## src/rtl/pipelined_rca_pkg.sv

```systemverilog
// Shared configuration for the pipelined ripple-carry adder: defaults, segment width and the
// legality check applied to WIDTH/STAGES at elaboration.
package pipelined_rca_pkg;

   localparam int unsigned DEF_WIDTH  = 32;
   localparam int unsigned DEF_STAGES = 4;

   function automatic int unsigned seg_w(input int unsigned width, input int unsigned stages);
      return width / stages;
   endfunction

   function automatic bit cfg_ok(input int unsigned width, input int unsigned stages);
      return (stages >= 1) && (stages <= width) && ((width % stages) == 0);
   endfunction

endpackage

```

## src/rtl/pipelined_rca_if.sv

```systemverilog
// Operand/result handshake bundle of the pipelined ripple-carry adder.
// PIPELINED_RCA_OVERFLOW_EN adds the ovf result bit.
interface pipelined_rca_if
   import pipelined_rca_pkg::*;
#(
   parameter int unsigned WIDTH = DEF_WIDTH
);
   logic             in_valid;
   logic             in_ready;
   logic [WIDTH-1:0] x;
   logic [WIDTH-1:0] y;
   logic             cin;
   logic             out_valid;
   logic             out_ready;
   logic [WIDTH-1:0] sum;
   logic             cout;
`ifdef PIPELINED_RCA_OVERFLOW_EN
   logic             ovf;
`endif

   modport master (
      output in_valid, x, y, cin, out_ready,
      input  in_ready, out_valid, sum, cout
`ifdef PIPELINED_RCA_OVERFLOW_EN
      , input ovf
`endif
   );

   modport slave (
      input  in_valid, x, y, cin, out_ready,
      output in_ready, out_valid, sum, cout
`ifdef PIPELINED_RCA_OVERFLOW_EN
      , output ovf
`endif
   );

endinterface

```

## src/rtl/pipelined_rca_segment.sv

```systemverilog
// Combinational W-bit ripple chain of full adders; one instance per pipeline stage.
module rca_segment #(
   parameter int unsigned W = 8
) (
   input  logic [W-1:0] a,
   input  logic [W-1:0] b,
   input  logic         ci,
   output logic [W-1:0] s,
   output logic         co
);

   logic [W:0] c;

   always_comb begin
      c    = '0;
      s    = '0;
      c[0] = ci;
      for (int i = 0; i < W; i++) begin
         s[i]   = a[i] ^ b[i] ^ c[i];
         c[i+1] = (a[i] & b[i]) | (c[i] & (a[i] ^ b[i]));
      end
   end

   assign co = c[W];

endmodule

```

## src/rtl/pipelined_rca.sv

```systemverilog
// WIDTH-bit adder split into STAGES registered ripple segments with a global-stall handshake.
// Define PIPELINED_RCA_OVERFLOW_EN to add the registered signed-overflow output ovf.
module pipelined_rca
   import pipelined_rca_pkg::*;
#(
   parameter int unsigned WIDTH  = DEF_WIDTH,
   parameter int unsigned STAGES = DEF_STAGES
) (
   input logic            clk,
   input logic            rst,
   pipelined_rca_if.slave bus
);

   localparam int unsigned SEG_W = seg_w(WIDTH, STAGES);

   if (!cfg_ok(WIDTH, STAGES)) begin : g_cfg_bad
      $fatal(1, "pipelined_rca: WIDTH must be a non-zero multiple of STAGES");
   end

   logic adv;
   logic last_v;

   // Single stall signal: every stage moves together or not at all.
   assign adv          = ~last_v | bus.out_ready;
   assign bus.in_ready = adv;

   for (genvar k = 0; k < STAGES; k++) begin : g_stage
      localparam int unsigned DONE_W = (k + 1) * SEG_W;
      localparam int unsigned REST_W = WIDTH - DONE_W;

      logic [SEG_W-1:0]  a, b, s_seg;
      logic              ci, co, v_in;
      logic [DONE_W-1:0] s_d;
      logic [DONE_W-1:0] s_q;
      logic              v_q, c_q;

      if (k == 0) begin : g_head
         assign a    = bus.x[SEG_W-1:0];
         assign b    = bus.y[SEG_W-1:0];
         assign ci   = bus.cin;
         assign v_in = bus.in_valid;
         assign s_d  = s_seg;
      end else begin : g_body
         assign a    = g_stage[k-1].g_skew.xr_q[SEG_W-1:0];
         assign b    = g_stage[k-1].g_skew.yr_q[SEG_W-1:0];
         assign ci   = g_stage[k-1].c_q;
         assign v_in = g_stage[k-1].v_q;
         // Lower sum bits finished by earlier stages ride along (deskew).
         assign s_d  = {s_seg, g_stage[k-1].s_q};
      end

      rca_segment #(
         .W (SEG_W)
      ) u_seg (
         .a  (a),
         .b  (b),
         .ci (ci),
         .s  (s_seg),
         .co (co)
      );

      always_ff @(posedge clk) begin
         if (rst) begin
            v_q <= 1'b0;
            c_q <= 1'b0;
            s_q <= '0;
         end else if (adv) begin
            v_q <= v_in;
            c_q <= co;
            s_q <= s_d;
         end
      end

      // Operand bits not yet consumed wait here (skew).
      if (k < STAGES - 1) begin : g_skew
         logic [REST_W-1:0] xr_d, yr_d, xr_q, yr_q;

         if (k == 0) begin : g_src_bus
            assign xr_d = bus.x[WIDTH-1:SEG_W];
            assign yr_d = bus.y[WIDTH-1:SEG_W];
         end else begin : g_src_stage
            assign xr_d = g_stage[k-1].g_skew.xr_q[REST_W+SEG_W-1:SEG_W];
            assign yr_d = g_stage[k-1].g_skew.yr_q[REST_W+SEG_W-1:SEG_W];
         end

         always_ff @(posedge clk) begin
            if (adv) begin
               xr_q <= xr_d;
               yr_q <= yr_d;
            end
         end
      end
   end

   assign last_v        = g_stage[STAGES-1].v_q;
   assign bus.out_valid = last_v;
   assign bus.sum       = g_stage[STAGES-1].s_q;
   assign bus.cout      = g_stage[STAGES-1].c_q;

`ifdef PIPELINED_RCA_OVERFLOW_EN
   logic ovf_d, ovf_q;

   // Carry into the MSB is s ^ a ^ b at that bit; overflow is it XOR carry out.
   assign ovf_d = g_stage[STAGES-1].a[SEG_W-1] ^ g_stage[STAGES-1].b[SEG_W-1]
                ^ g_stage[STAGES-1].s_seg[SEG_W-1] ^ g_stage[STAGES-1].co;

   always_ff @(posedge clk) begin
      if (rst) begin
         ovf_q <= 1'b0;
      end else if (adv) begin
         ovf_q <= ovf_d;
      end
   end

   assign bus.ovf = ovf_q;
`endif

endmodule

```

## src/flat_wrapper.sv

```systemverilog
// flat-port wrapper written by rule: the top's interface ports become plain ports
module pipelined_rca_flat import pipelined_rca_pkg::*;
#(
   parameter int unsigned WIDTH  = DEF_WIDTH,
   parameter int unsigned STAGES = DEF_STAGES
)
  (clk, rst, bus_in_valid, bus_x, bus_y, bus_cin, bus_out_ready, bus_in_ready, bus_out_valid, bus_sum, bus_cout);
  pipelined_rca_if #(.WIDTH(WIDTH)) bus_i ();
  input logic clk;
  input logic rst;
  input wire logic [$bits(bus_i.in_valid)-1:0] bus_in_valid;
  input wire logic [$bits(bus_i.x)-1:0] bus_x;
  input wire logic [$bits(bus_i.y)-1:0] bus_y;
  input wire logic [$bits(bus_i.cin)-1:0] bus_cin;
  input wire logic [$bits(bus_i.out_ready)-1:0] bus_out_ready;
  output wire logic [$bits(bus_i.in_ready)-1:0] bus_in_ready;
  output wire logic [$bits(bus_i.out_valid)-1:0] bus_out_valid;
  output wire logic [$bits(bus_i.sum)-1:0] bus_sum;
  output wire logic [$bits(bus_i.cout)-1:0] bus_cout;
  assign bus_i.in_valid = bus_in_valid;
  assign bus_i.x = bus_x;
  assign bus_i.y = bus_y;
  assign bus_i.cin = bus_cin;
  assign bus_i.out_ready = bus_out_ready;
  assign bus_in_ready = bus_i.in_ready;
  assign bus_out_valid = bus_i.out_valid;
  assign bus_sum = bus_i.sum;
  assign bus_cout = bus_i.cout;
  pipelined_rca #(.WIDTH(WIDTH), .STAGES(STAGES)) u_core (.clk(clk), .rst(rst), .bus(bus_i));
endmodule
```

## config.mk

```make
export PLATFORM = asap7
export DESIGN_NAME = pipelined_rca_flat
export DESIGN_NICKNAME = d
export VERILOG_FILES = /design/src/rtl/pipelined_rca_pkg.sv /design/src/rtl/pipelined_rca_if.sv /design/src/rtl/pipelined_rca_segment.sv /design/src/rtl/pipelined_rca.sv /design/src/flat_wrapper.sv
export SDC_FILE = /design/constraint.sdc
export NUM_CORES = 1
export LEC_CHECK = 0
export BUFFER_PORTS_ARGS = -buffer_cell BUFx2_ASAP7_75t_R
export CORE_MARGIN = 1
export CORE_UTILIZATION = 50
export CORNER = TC
export DETAILED_ROUTE_END_ITERATION = 8
export PLACE_DENSITY_LB_ADDON = 0.15
export SLEW_MARGIN = 25
export SYNTH_ARGS = -nofsm -noshare
export SYNTH_HDL_FRONTEND = slang
export SYNTH_SLANG_ARGS = --single-unit
export TNS_END_PERCENT = 1
```

## constraint.sdc

```tcl
# times in ps, capacitances in fF
create_clock -name clk -period 1185 [get_ports clk]
set_clock_uncertainty 5 [all_clocks]
set_input_delay 118.5 -clock clk [delete_from_list [all_inputs] [get_ports clk]]
set_output_delay 118.5 -clock clk [all_outputs]
set_load 1 [all_outputs]
```

==> impl_metrics.py, run 1 <==
metrics = {
    "status": {
        "status": "finished, final reports clean",
    },
    "grt": {
        "grt-busiest-layer": "M2",
        "grt_util_m3_pct": 13.15,
        "grt_use_total_pct": 7.769,
        "grt_pass1_wl_um": 3125,
        "grt_start_max_net_pins": 136,
        "m2_usage_pct": 20.64,
        "gr-total-overflow": 0,
        "grt_pass1_vias": 6462,
        "use_m4_pct": 2.683,
    },
    "sta": {
        "fin_crit_sh_pct": 48.99,
        "max_freq_mhz": 1723,
        "drv_slew": 0,
        "fin_crit_ps": 580.5,
        "setup_violations": 0,
        "fin_worst_hold_slack_ps": 47.62,
        "slew_headroom_pct": 33.63,
        "setup-tns-final_ps": 0,
        "worstMarginPinSlew_ps": 212.4,
        "hold_viol": 0,
        "rsz0062_at_grt": "no",
    },
    "clock_network": {
        "clockRootBuffer": "BUFx4",
        "clockBufferDepth": 2,
        "ctsResizeCount": 0,
        "postCtsSetupRepairBufs": 0,
        "cts.htree.levels": 4,
        "cts_tree": "built",
        "insertion_delay_ps": 87,
        "cts-buffers-inserted": 17,
        "cts.clk_slew.worst_paths_ps": 17,
        "ctsHoldBuffers": 0,
        "cts_sinks": 184,
    },
    "logic_synthesis": {
        "syn_area_um2": 116.5,
        "avgSynthCellArea_um2": 0.1454,
        "synth_nets": 902,
        "ys_warn_count": 1,
        "synth_seq_cells": 184,
        "yosysUniqueCellTypes": 15,
        "synth-seq-area-share_pct": 46.06,
        "synthCells": 801,
    },
    "setup_path": {
        "path_class": "reg -> out",
        "end_kind": "output pin",
        "r2r_slack_ps": 701,
        "arrival_ps": 457,
        "regToRegStartpoint": "u_core.g_stage[0].c_q",
        "startpoint": "u_core.bus.out_valid",
        "crit_fanout": 52,
        "start_kind": "flip-flop",
        "worstPathRequired_ps": 1062,
    },
    "route": {
        "routed-wl-m4_um": 138,
        "vias_per_cell": 6.716,
        "wirelength_um": 1833,
        "wl_per_cell_um": 1.850,
        "ant_nets": 0,
        "drc": 0,
        "drt_iter0_markers": 129,
        "wl_m2_um": 863,
        "vias": 6656,
        "routed-wl-m3_um": 789,
        "first_pass_iters": 4,
    },
    "finish": {
        "layout.cells.most_common": "DFFHQNx1",
        "multi_input_area_um2": 50.53,
        "diodes": 0,
        "layout_common_cells": "DFFHQNx1 (183), OA21x2 (182), INVx1 (145)",
        "area_growth_pct": 13.32,
        "nets": 967,
        "n_fill_cell": 1160,
        "regArea_um2": 53.68,
        "layout-drive-gt1-share_pct": 37.88,
    },
    "die": {
        "die_h_um": 17.26,
        "rows": 56,
        "die_w_um": 17.26,
        "num_io_pins": 104,
        "start_util_pct": 50.59,
        "coreArea_um2": 230.2,
        "die-area_um2": 298.0,
    },
    "power": {
        "power_density_nw_per_um2": 3491,
        "leakage_nw": 102.6,
        "ir_drop_uv": 1106,
    },
    "flow_run": {
        "cap_violations": 0,
    },
    "placed_design": {
        "dp_hpwl_um": 1214,
        "globalplace.congestion": 0.5163,
        "port_buffers": 103,
    },
    "hold_path": {
        "hold_start": "u_core.g_stage[2].v_q",
        "hp-class": "reg -> reg",
    },
}
## sequential cells by signal, indices dropped and copies added (netlist names)
register and count:
u_core.bus.out_valid 1, u_core.g_stage.v_q 3, u_core.g_stage.g_skew.yr_q 48, u_core.g_stage.g_skew.xr_q 48, u_core.bus.sum 32, u_core.g_stage.s_q 48, u_core.g_stage.c_q 3, u_core.bus.cout 1
## final timing paths
path / endpoint / depth (start not counted)
min reg2reg: u_core.bus.out_valid / 1
min: u_core.bus.out_valid / 1
max: bus_in_ready / 3
max reg2reg: u_core.g_stage[1].s_q[15] / 18
## cells in the mapped netlist
cell type,instances,area (um^2)
DFFHQNx1,184,53.65
OA21x2,182,18.57
INVx1,145,6.342
AOI211x1,86,15.05
AO21x1,48,4.199
BUFx2,42,3.062
OAI21x1,33,3.849
FAx1,32,6.532
BUFx3,20,1.750
AOI21x1,18,2.100
BUFx6f,5,0.7290
BUFx4f,3,0.3499
INVx2,1,0.05832
NOR2x2,1,0.1458
OR3x1,1,0.08748
## metrics by stage
step	util, %	total power, W	setup WS [ps]	std cells	instance area [um^2]
after global routing	57.33	0.0004738	575.8	991	132.0
final	57.33	0.0004608	604.5	991	132.0
after CTS	55.92	0.0004616	599.1	982	128.8
after detailed placement	52.95	0.0003054	609.8	950	121.9
after global placement	52.95	0.0003047	617.6	950	121.9
after floorplan	-	0.0002918	702.6	801	116.5
## kinds of logic after synthesis
logic type | share of synthesized area, %
simple gates | 0.2003
fa+ha+maj | 5.608
buf+inv | 10.55
compound gates | 37.58
flops | 46.06
## cell type report
type	count	share of cell area, %
Tap cell	112	2.474
Sequential cell	184	40.67
Timing Repair Buffer	116	8.539
Clock inverter	13	2.143
Inverter	146	4.849
Clock buffer	19	3.038
Multi-Input combinational cell	401	38.29
## critical path: stages (launching register included)
cell      delay (ps)
DFFHQNx3         125
NOR2x2           100
INVx2             97
BUFx2             41
## power breakdown
part / leakage [nW] / total, W / internal, W / switching, W
Combinational: 52.4 / 0.0000841 / 0.0000458 / 0.0000382
Sequential: 42.0 / 0.000217 / 0.000205 / 0.0000115
Clock: 8.30 / 0.000160 / 0.0000799 / 0.0000800
Total: 103 / 0.000461 / 0.000331 / 0.000130
## per-layer routing
layer	part of all wire [%]	up-vias
M1	-	2719
M2	47	3637
M3	43	251
M4	7.5	49
M5	2.2	0
M6	0	0
M7	0	-
No activity file was read; power rests on OpenSTA's default activity.
==> run 2, diff against run 1 <==
==> constraint.sdc (replaced) <==
# times in ps, capacitances in fF
create_clock -name clk -period 480 [get_ports clk]
set_clock_uncertainty 5 [all_clocks]
set_input_delay 48 -clock clk [delete_from_list [all_inputs] [get_ports clk]]
set_output_delay 48 -clock clk [all_outputs]
set_load 1 [all_outputs]
==> run 2 against run 1 <==
Combinational power rose to 2.5 times the previous value. Count of clock-buffer cells in the layout rose by 3. Sequential share of layout area shrank 0.45 points. Die area unchanged. Wire length rose by 1.7%. First-iteration DRC count up 36%. Sequential cell count unchanged. Critical path depth grew 15. Core utilization rose by 0.64 points. Hold slack got worse by 43 ps. Highest routed layer unchanged. Non-clock buffer count is 46 higher.
==> impl_metrics.py, run 2 (synthesis results as in run 1) <==
metrics = {
    "setup_path": {
        "worstPathRequired_ps": 538,
        "start_kind": "flip-flop",
        "r2r-end": "u_core.g_stage[2].s_q[23]",
        "arrival_ps": 518,
        "r2r_slack_ps": 21,
        "crit_fanout": 2,
        "path_cells": "INVx2, FAx1, INVx1, FAx1, INVx1, FAx1, INVx1, FAx1, INVx1, FAx1, INVx1, FAx1, INVx1, FAx1, INVx1, FAx1, OA21x2, AOI211x1",
        "crit_slowest_cell": "DFFHQNx1",
        "path_class": "reg -> reg",
        "r2r_cells": 18,
        "cp_common_cell": "FAx1",
        "regToRegStartpoint": "u_core.g_stage[1].c_q",
        "end_kind": "flip-flop",
        "slowest_delay_ps": 59,
    },
    "placed_design": {
        "port_buffers": 103,
        "globalplace.congestion": 0.5194,
        "dp.cells": 950,
        "dp_hpwl_um": 1178,
        "postPlaceCellArea_um2": 122.1,
    },
    "sta": {
        "rsz0062_at_grt": "yes",
        "drv_slew": 0,
        "worstMarginPinSlew_ps": 245.5,
        "fin_worst_hold_slack_ps": 5.089,
        "fin_crit_sh_pct": 95.72,
        "max_freq_mhz": 2176,
        "hold_viol": 0,
        "setup-tns-final_ps": 0,
        "slew_headroom_pct": 23.27,
        "fin_crit_ps": 459.5,
        "setup_violations": 0,
    },
    "route": {
        "vias_per_cell": 6.633,
        "routed-wl-m3_um": 794,
        "wirelength_um": 1864,
        "drc": 0,
        "wl_per_cell_um": 1.797,
        "vias": 6878,
        "ant_nets": 0,
        "first_pass_iters": 3,
        "wl_m2_um": 899,
        "drt_iter0_markers": 175,
        "routed-wl-m4_um": 125,
        "top_layer": "M5",
    },
    "power": {
        "clockPowerShare_pct": 34.5,
        "power_density_nw_per_um2": 8544,
        "p_comb_share_pct": 18.6,
        "power_frac_seq_pct": 46.9,
        "leakage_nw": 101.8,
        "intPower_w": 0.0008329,
        "ir_drop_uv": 2783,
        "switching_power_w": 0.0003074,
        "switching_share_pct": 26.95,
    },
    "clock_network": {
        "cts_sinks": 184,
        "cts.htree.levels": 4,
        "cts-buffers-inserted": 17,
        "cts.clk_slew.worst_paths_ps": 20,
        "cts_tree": "built",
        "insertion_delay_ps": 86,
        "clockRootBuffer": "BUFx4",
        "clockBufferDepth": 2,
    },
    "finish": {
        "layout_common_cells": "DFFHQNx1 (183), OA21x2 (182), BUFx2 (152)",
        "stdcell_count": 1037,
        "nets": 1013,
        "fin_util_pct": 57.97,
        "layout.cells.most_common": "DFFHQNx1",
        "final_area_um2": 133.5,
        "multi_input_area_um2": 50.53,
        "area_growth_pct": 14.58,
        "reg_top3": "u_core.g_stage.g_skew.xr_q (48), u_core.g_stage.g_skew.yr_q (48), u_core.g_stage.s_q (48)",
        "n_fill_cell": 1151,
        "regArea_um2": 53.68,
        "diodes": 0,
        "layout-drive-gt1-share_pct": 41.51,
    },
    "status": {
        "status": "finished, final reports clean",
    },
    "die": {
        "die_w_um": 17.26,
        "rows": 56,
        "start_util_pct": 50.59,
        "die_h_um": 17.26,
        "die-area_um2": 298.0,
        "num_io_pins": 104,
        "coreArea_um2": 230.2,
    },
    "hold_path": {
        "min_to": "u_core.g_stage[0].g_skew.yr_q[10]",
        "hold_start": "bus_y[18]",
        "hp-class": "in -> reg",
        "holdPathStages": 4,
    },
    "flow_run": {
        "cap_violations": 0,
    },
    "grt": {
        "grt_pass1_wl_um": 3200,
        "grt_pass1_vias": 6637,
        "grt_use_total_pct": 7.852,
        "gr-total-overflow": 0,
        "grt_start_max_net_pins": 186,
    },
}
## run 2: changes by cell type in the layout (fill, tap and decap cells not counted), moves of 2 or more
cell and change:
BUFx2 +51, INVx1 -5, INVx2 +5, BUFx10 +3
BUFx16f -3, CKINVDCx8 -3, BUFx12f -2, BUFx24 -2
INVx8 -2
## run 2: power by group through the flow
| stage | logic [W] | clock network, W | registers (W) |
|---|---|---|---|
| 6_report | 0.000212 | 0.000394 | 0.000534 |
| 5_1_grt | 0.000225 | 0.000409 | 0.000536 |
| 4_1_cts | 0.000213 | 0.000398 | 0.000535 |
| 3_5_place_dp | 0.000205 | 0 | 0.000549 |
| 3_3_place_gp | 0.000204 | 0 | 0.000549 |
| 2_1_floorplan | 0.000175 | 0 | 0.000545 |
## run 2: worst max-delay path, delay by kind of cell (launching register included)
family	cells	cell delay, ps
fa+ha+maj	8	200
buf+inv	8	136
flops	1	59
compound gates	2	37
## run 2: metrics by stage
| stage | setup WS [ps] | total power [W] |
|---|---|---|
| 3_5_place_dp | 13.37 | 0.0007546 |
| 6_report | 20.53 | 0.001140 |
| 3_3_place_gp | 20.10 | 0.0007526 |
| 5_1_grt | -9.680 | 0.001171 |
| 2_1_floorplan | 28.25 | 0.0007202 |
| 4_1_cts | 2.822 | 0.001146 |
## run 2: worst max-delay path by stage
stage / from / end / slack (ps) / cells past startpoint
floorplan: u_core.g_stage[0].c_q / u_core.g_stage[1].s_q[15] / 28 / 18
global placement: u_core.g_stage[0].c_q / u_core.g_stage[1].s_q[15] / 20 / 18
detailed placement: u_core.g_stage[0].g_skew.xr_q[0] / u_core.g_stage[1].s_q[15] / 13 / 18
CTS: u_core.g_stage[0].g_skew.xr_q[0] / u_core.g_stage[1].s_q[15] / 3 / 18
global route: u_core.g_stage[1].c_q / u_core.g_stage[2].s_q[23] / -10 / 18
finish: u_core.g_stage[1].c_q / u_core.g_stage[2].s_q[23] / 21 / 18
## run 2: repair_timing
item,CTS,global route
endpoints found under the setup margin,0,4
hold endpoints to repair,49,1
gates resized for setup,0,5
hold buffers,50,1
setup buffers,0,2
## run 2: area by class of cell
type                       instances  share of cell area [%]
multi-input combinational        401                   37.86
clock buffer                      22                   3.397
clock inverter                    10                   1.497
sequential                       184                   40.22
inverter                         146                   4.850
timing repair buffer             162                   9.723
tap                              112                   2.447
## run 2: layer usage
metal	track usage, %	vias to the layer above
M1	-	2812
M2	21.66	3744
M3	12.87	275
M4	2.240	47
M5	2.277	0
M6	0	0
M7	0	-
==> run 3, diff against run 2 <==
--- a/config.mk
+++ b/config.mk
@@ -5,6 +5,7 @@
 export SDC_FILE = /design/constraint.sdc
 export NUM_CORES = 1
 export LEC_CHECK = 0
+export ABC_AREA = 1
 export BUFFER_PORTS_ARGS = -buffer_cell BUFx2_ASAP7_75t_R
 export CORE_MARGIN = 1
 export CORE_UTILIZATION = 50
==> run 3 against run 2 <==
Combinational power down 4%. Setup slack worse by 7.4 ps. Highest routed layer unchanged. Power down 2.2%. Count of clock-buffer cells in the layout down 1. Via count up 9.2%. Core utilization up 2.2 points. Die area up 5.8%. Design area up 11%. Area after synthesis up 6.5%. Final cell count up 22%. Largest cell class is now multi-input combinational cells. Wire length up 2.4%. Largest power group unchanged.
==> impl_metrics.py, run 3 <==
metrics = {
    "clock_network": {
        "cts-buffers-inserted": 17,
        "cts.htree.levels": 4,
        "cts_tree": "built",
        "clockBufferDepth": 2,
        "insertion_delay_ps": 86,
        "clockRootBuffer": "BUFx4",
        "cts.clk_slew.worst_paths_ps": 19,
        "cts_sinks": 184,
    },
    "route": {
        "wl_per_cell_um": 1.508,
        "ant_nets": 0,
        "drt_iter0_markers": 189,
        "drc": 0,
        "wirelength_um": 1908,
        "vias_per_cell": 5.938,
        "first_pass_iters": 3,
        "vias": 7511,
    },
    "logic_synthesis": {
        "synth-async-reset-ratio_pct": 0,
        "netlist_top_cells_count": "OAI21x1 (231), INVx1 (217), DFFHQNx1 (184)",
        "synth_nets": 1054,
        "synthCells": 953,
        "yosysMostFrequentCell": "OAI21x1",
        "synth-seq-area-share_pct": 43.24,
        "avgSynthCellArea_um2": 0.1302,
        "ys.flop_type": "DFFHQNx1",
        "synthTopCellsByArea": "DFFHQNx1 (43%), OAI21x1 (22%), NAND2x1 (9.5%)",
        "synth_seq_cells": 184,
        "yosysTopAreaCell": "DFFHQNx1",
        "synth_top_area_share_pct": 43.24,
        "ys_warn_count": 1,
        "syn_area_um2": 124.1,
        "yosysUniqueCellTypes": 11,
    },
    "setup_path": {
        "arrival_ps": 530,
        "crit_fanout": 2,
        "worstPathRequired_ps": 543,
        "start_kind": "flip-flop",
        "end_kind": "flip-flop",
        "path_class": "reg -> reg",
    },
    "placed_design": {
        "postPlaceCellArea_um2": 131.0,
        "pre_cts_ws_ps": 5.163,
        "globalplace.congestion": 0.5153,
        "port_buffers": 103,
        "dp_hpwl_um": 1231,
    },
    "sta": {
        "fin_crit_sh_pct": 97.27,
        "setup-tns-final_ps": 0,
        "rsz0062_at_grt": "yes",
        "drv_slew": 0,
        "max_freq_mhz": 2142,
        "setup_violations": 0,
        "worstMarginPinSlew_ps": 266.7,
        "fin_crit_ps": 466.9,
        "hold_viol": 0,
        "fin_worst_hold_slack_ps": 2.567,
        "slew_headroom_pct": 16.66,
        "postLayoutSetupSlackWorst_ps": 13.10,
    },
    "finish": {
        "final_area_um2": 148.1,
        "n_fill_cell": 1273,
        "regArea_um2": 53.68,
        "area_growth_pct": 19.33,
        "diodes": 0,
        "layout.cells.most_common": "OAI21x1",
        "layout-drive-gt1-share_pct": 23.41,
        "multi_input_area_um2": 55.70,
        "nets": 1237,
        "reg_top3": "u_core.g_stage.g_skew.xr_q (48), u_core.g_stage.g_skew.yr_q (48), u_core.g_stage.s_q (48)",
        "layout_common_cells": "OAI21x1 (231), INVx1 (211), BUFx2 (208)",
    },
    "die": {
        "num_io_pins": 104,
        "die-area_um2": 315.2,
        "rows": 58,
        "die_w_um": 17.75,
        "coreArea_um2": 246.1,
        "start_util_pct": 50.43,
        "die_h_um": 17.75,
    },
    "grt": {
        "gr-total-overflow": 0,
        "grt_start_max_net_pins": 137,
        "grt_pass1_vias": 7081,
        "grt_use_total_pct": 7.767,
        "grt_pass1_wl_um": 3316,
    },
    "power": {
        "leakage_nw": 118.4,
        "ir_drop_uv": 2787,
        "power_w": 0.001115,
        "power_density_nw_per_um2": 7529,
    },
    "hold_path": {
        "hp-class": "in -> reg",
    },
    "flow_run": {
        "cap_violations": 0,
    },
    "status": {
        "status": "finished, final reports clean",
    },
}
-- run 3: cell types whose count changed after synthesis, moves of 3 or more --
cell	previous run	this run
OAI21x1	33	231
INVx1	145	217
AO21x1	48	0
AOI211x1	86	0
OA21x2	182	0
AOI21x1	18	88
NAND2x1	0	135
BUFx6f	5	2
-- run 3: where the power goes --
group	internal [W]	switching, W
sequential	0.000494	0.0000164
combinational	0.0000824	0.000122
clock	0.000215	0.000185
-- run 3: critical path: stages (launching register included) --
cell,delay (ps)
DFFHQNx1,59
INVx2,13
FAx1,24
INVx1,17
FAx1,22
INVx1,17
FAx1,22
INVx1,17
FAx1,22
INVx1,18
FAx1,24
INVx1,17
FAx1,22
INVx1,17
FAx1,23
INVx1,19
FAx1,43
INVx1,16
OAI21x1,14
AOI21x1,16
-- run 3: cells by family after synthesis --
kind of cell / synth area share [%]
AOI/OAI and AO/OA: 29.98
buffers and inverters: 11.88
DFF: 43.24
and+or+nand+nor: 9.635
adders and majority gates: 5.264
-- run 3: timing repair --
action	CTS	global route
hold buffers	99	8
setup buffers	1	3
pin swaps	6	14
endpoints found under the hold margin	50	18
endpoints found under the setup margin	2	3
gates resized for setup	2	3
-- run 3: final timing paths --
kind,slack (ps),startpoint,to,cells after the start
min reg2reg,42,u_core.g_stage[1].g_skew.yr_q[13],u_core.g_stage[2].g_skew.yr_q[5],1
min,3,bus_y[5],u_core.g_stage[0].s_q[5],5
max,13,u_core.g_stage[0].g_skew.yr_q[0],u_core.g_stage[1].s_q[15],19
max reg2reg,13,u_core.g_stage[0].g_skew.yr_q[0],u_core.g_stage[1].s_q[15],19
-- run 3: through the flow --
step	std cells	util, %
5_1_grt	1265	60.17
2_1_floorplan	953	-
6_report	1265	60.17
3_5_place_dp	1116	53.23
3_3_place_gp	1116	53.23
4_1_cts	1248	58.89
-- run 3: layout make-up --
class	instances	share of cell area (%)
multi-input cells	487	37.61
flip-flops and latches	184	36.25
repair buffers	229	12.93
inverters	217	6.469
clock buffers	21	3.082
well taps	116	2.284
clock inverters	11	1.369
-- run 3: per-layer routing --
metal	routed length [um]	vias to the layer above	GRT usage, %	share of wire (%)
M1	-	3209	-	-
M2	919	4031	20.74	48
M3	825	213	13.08	43
M4	103	58	2.588	5.4
M5	60	0	2.130	3.1
M6	0	0	0	0
M7	0	-	0	0
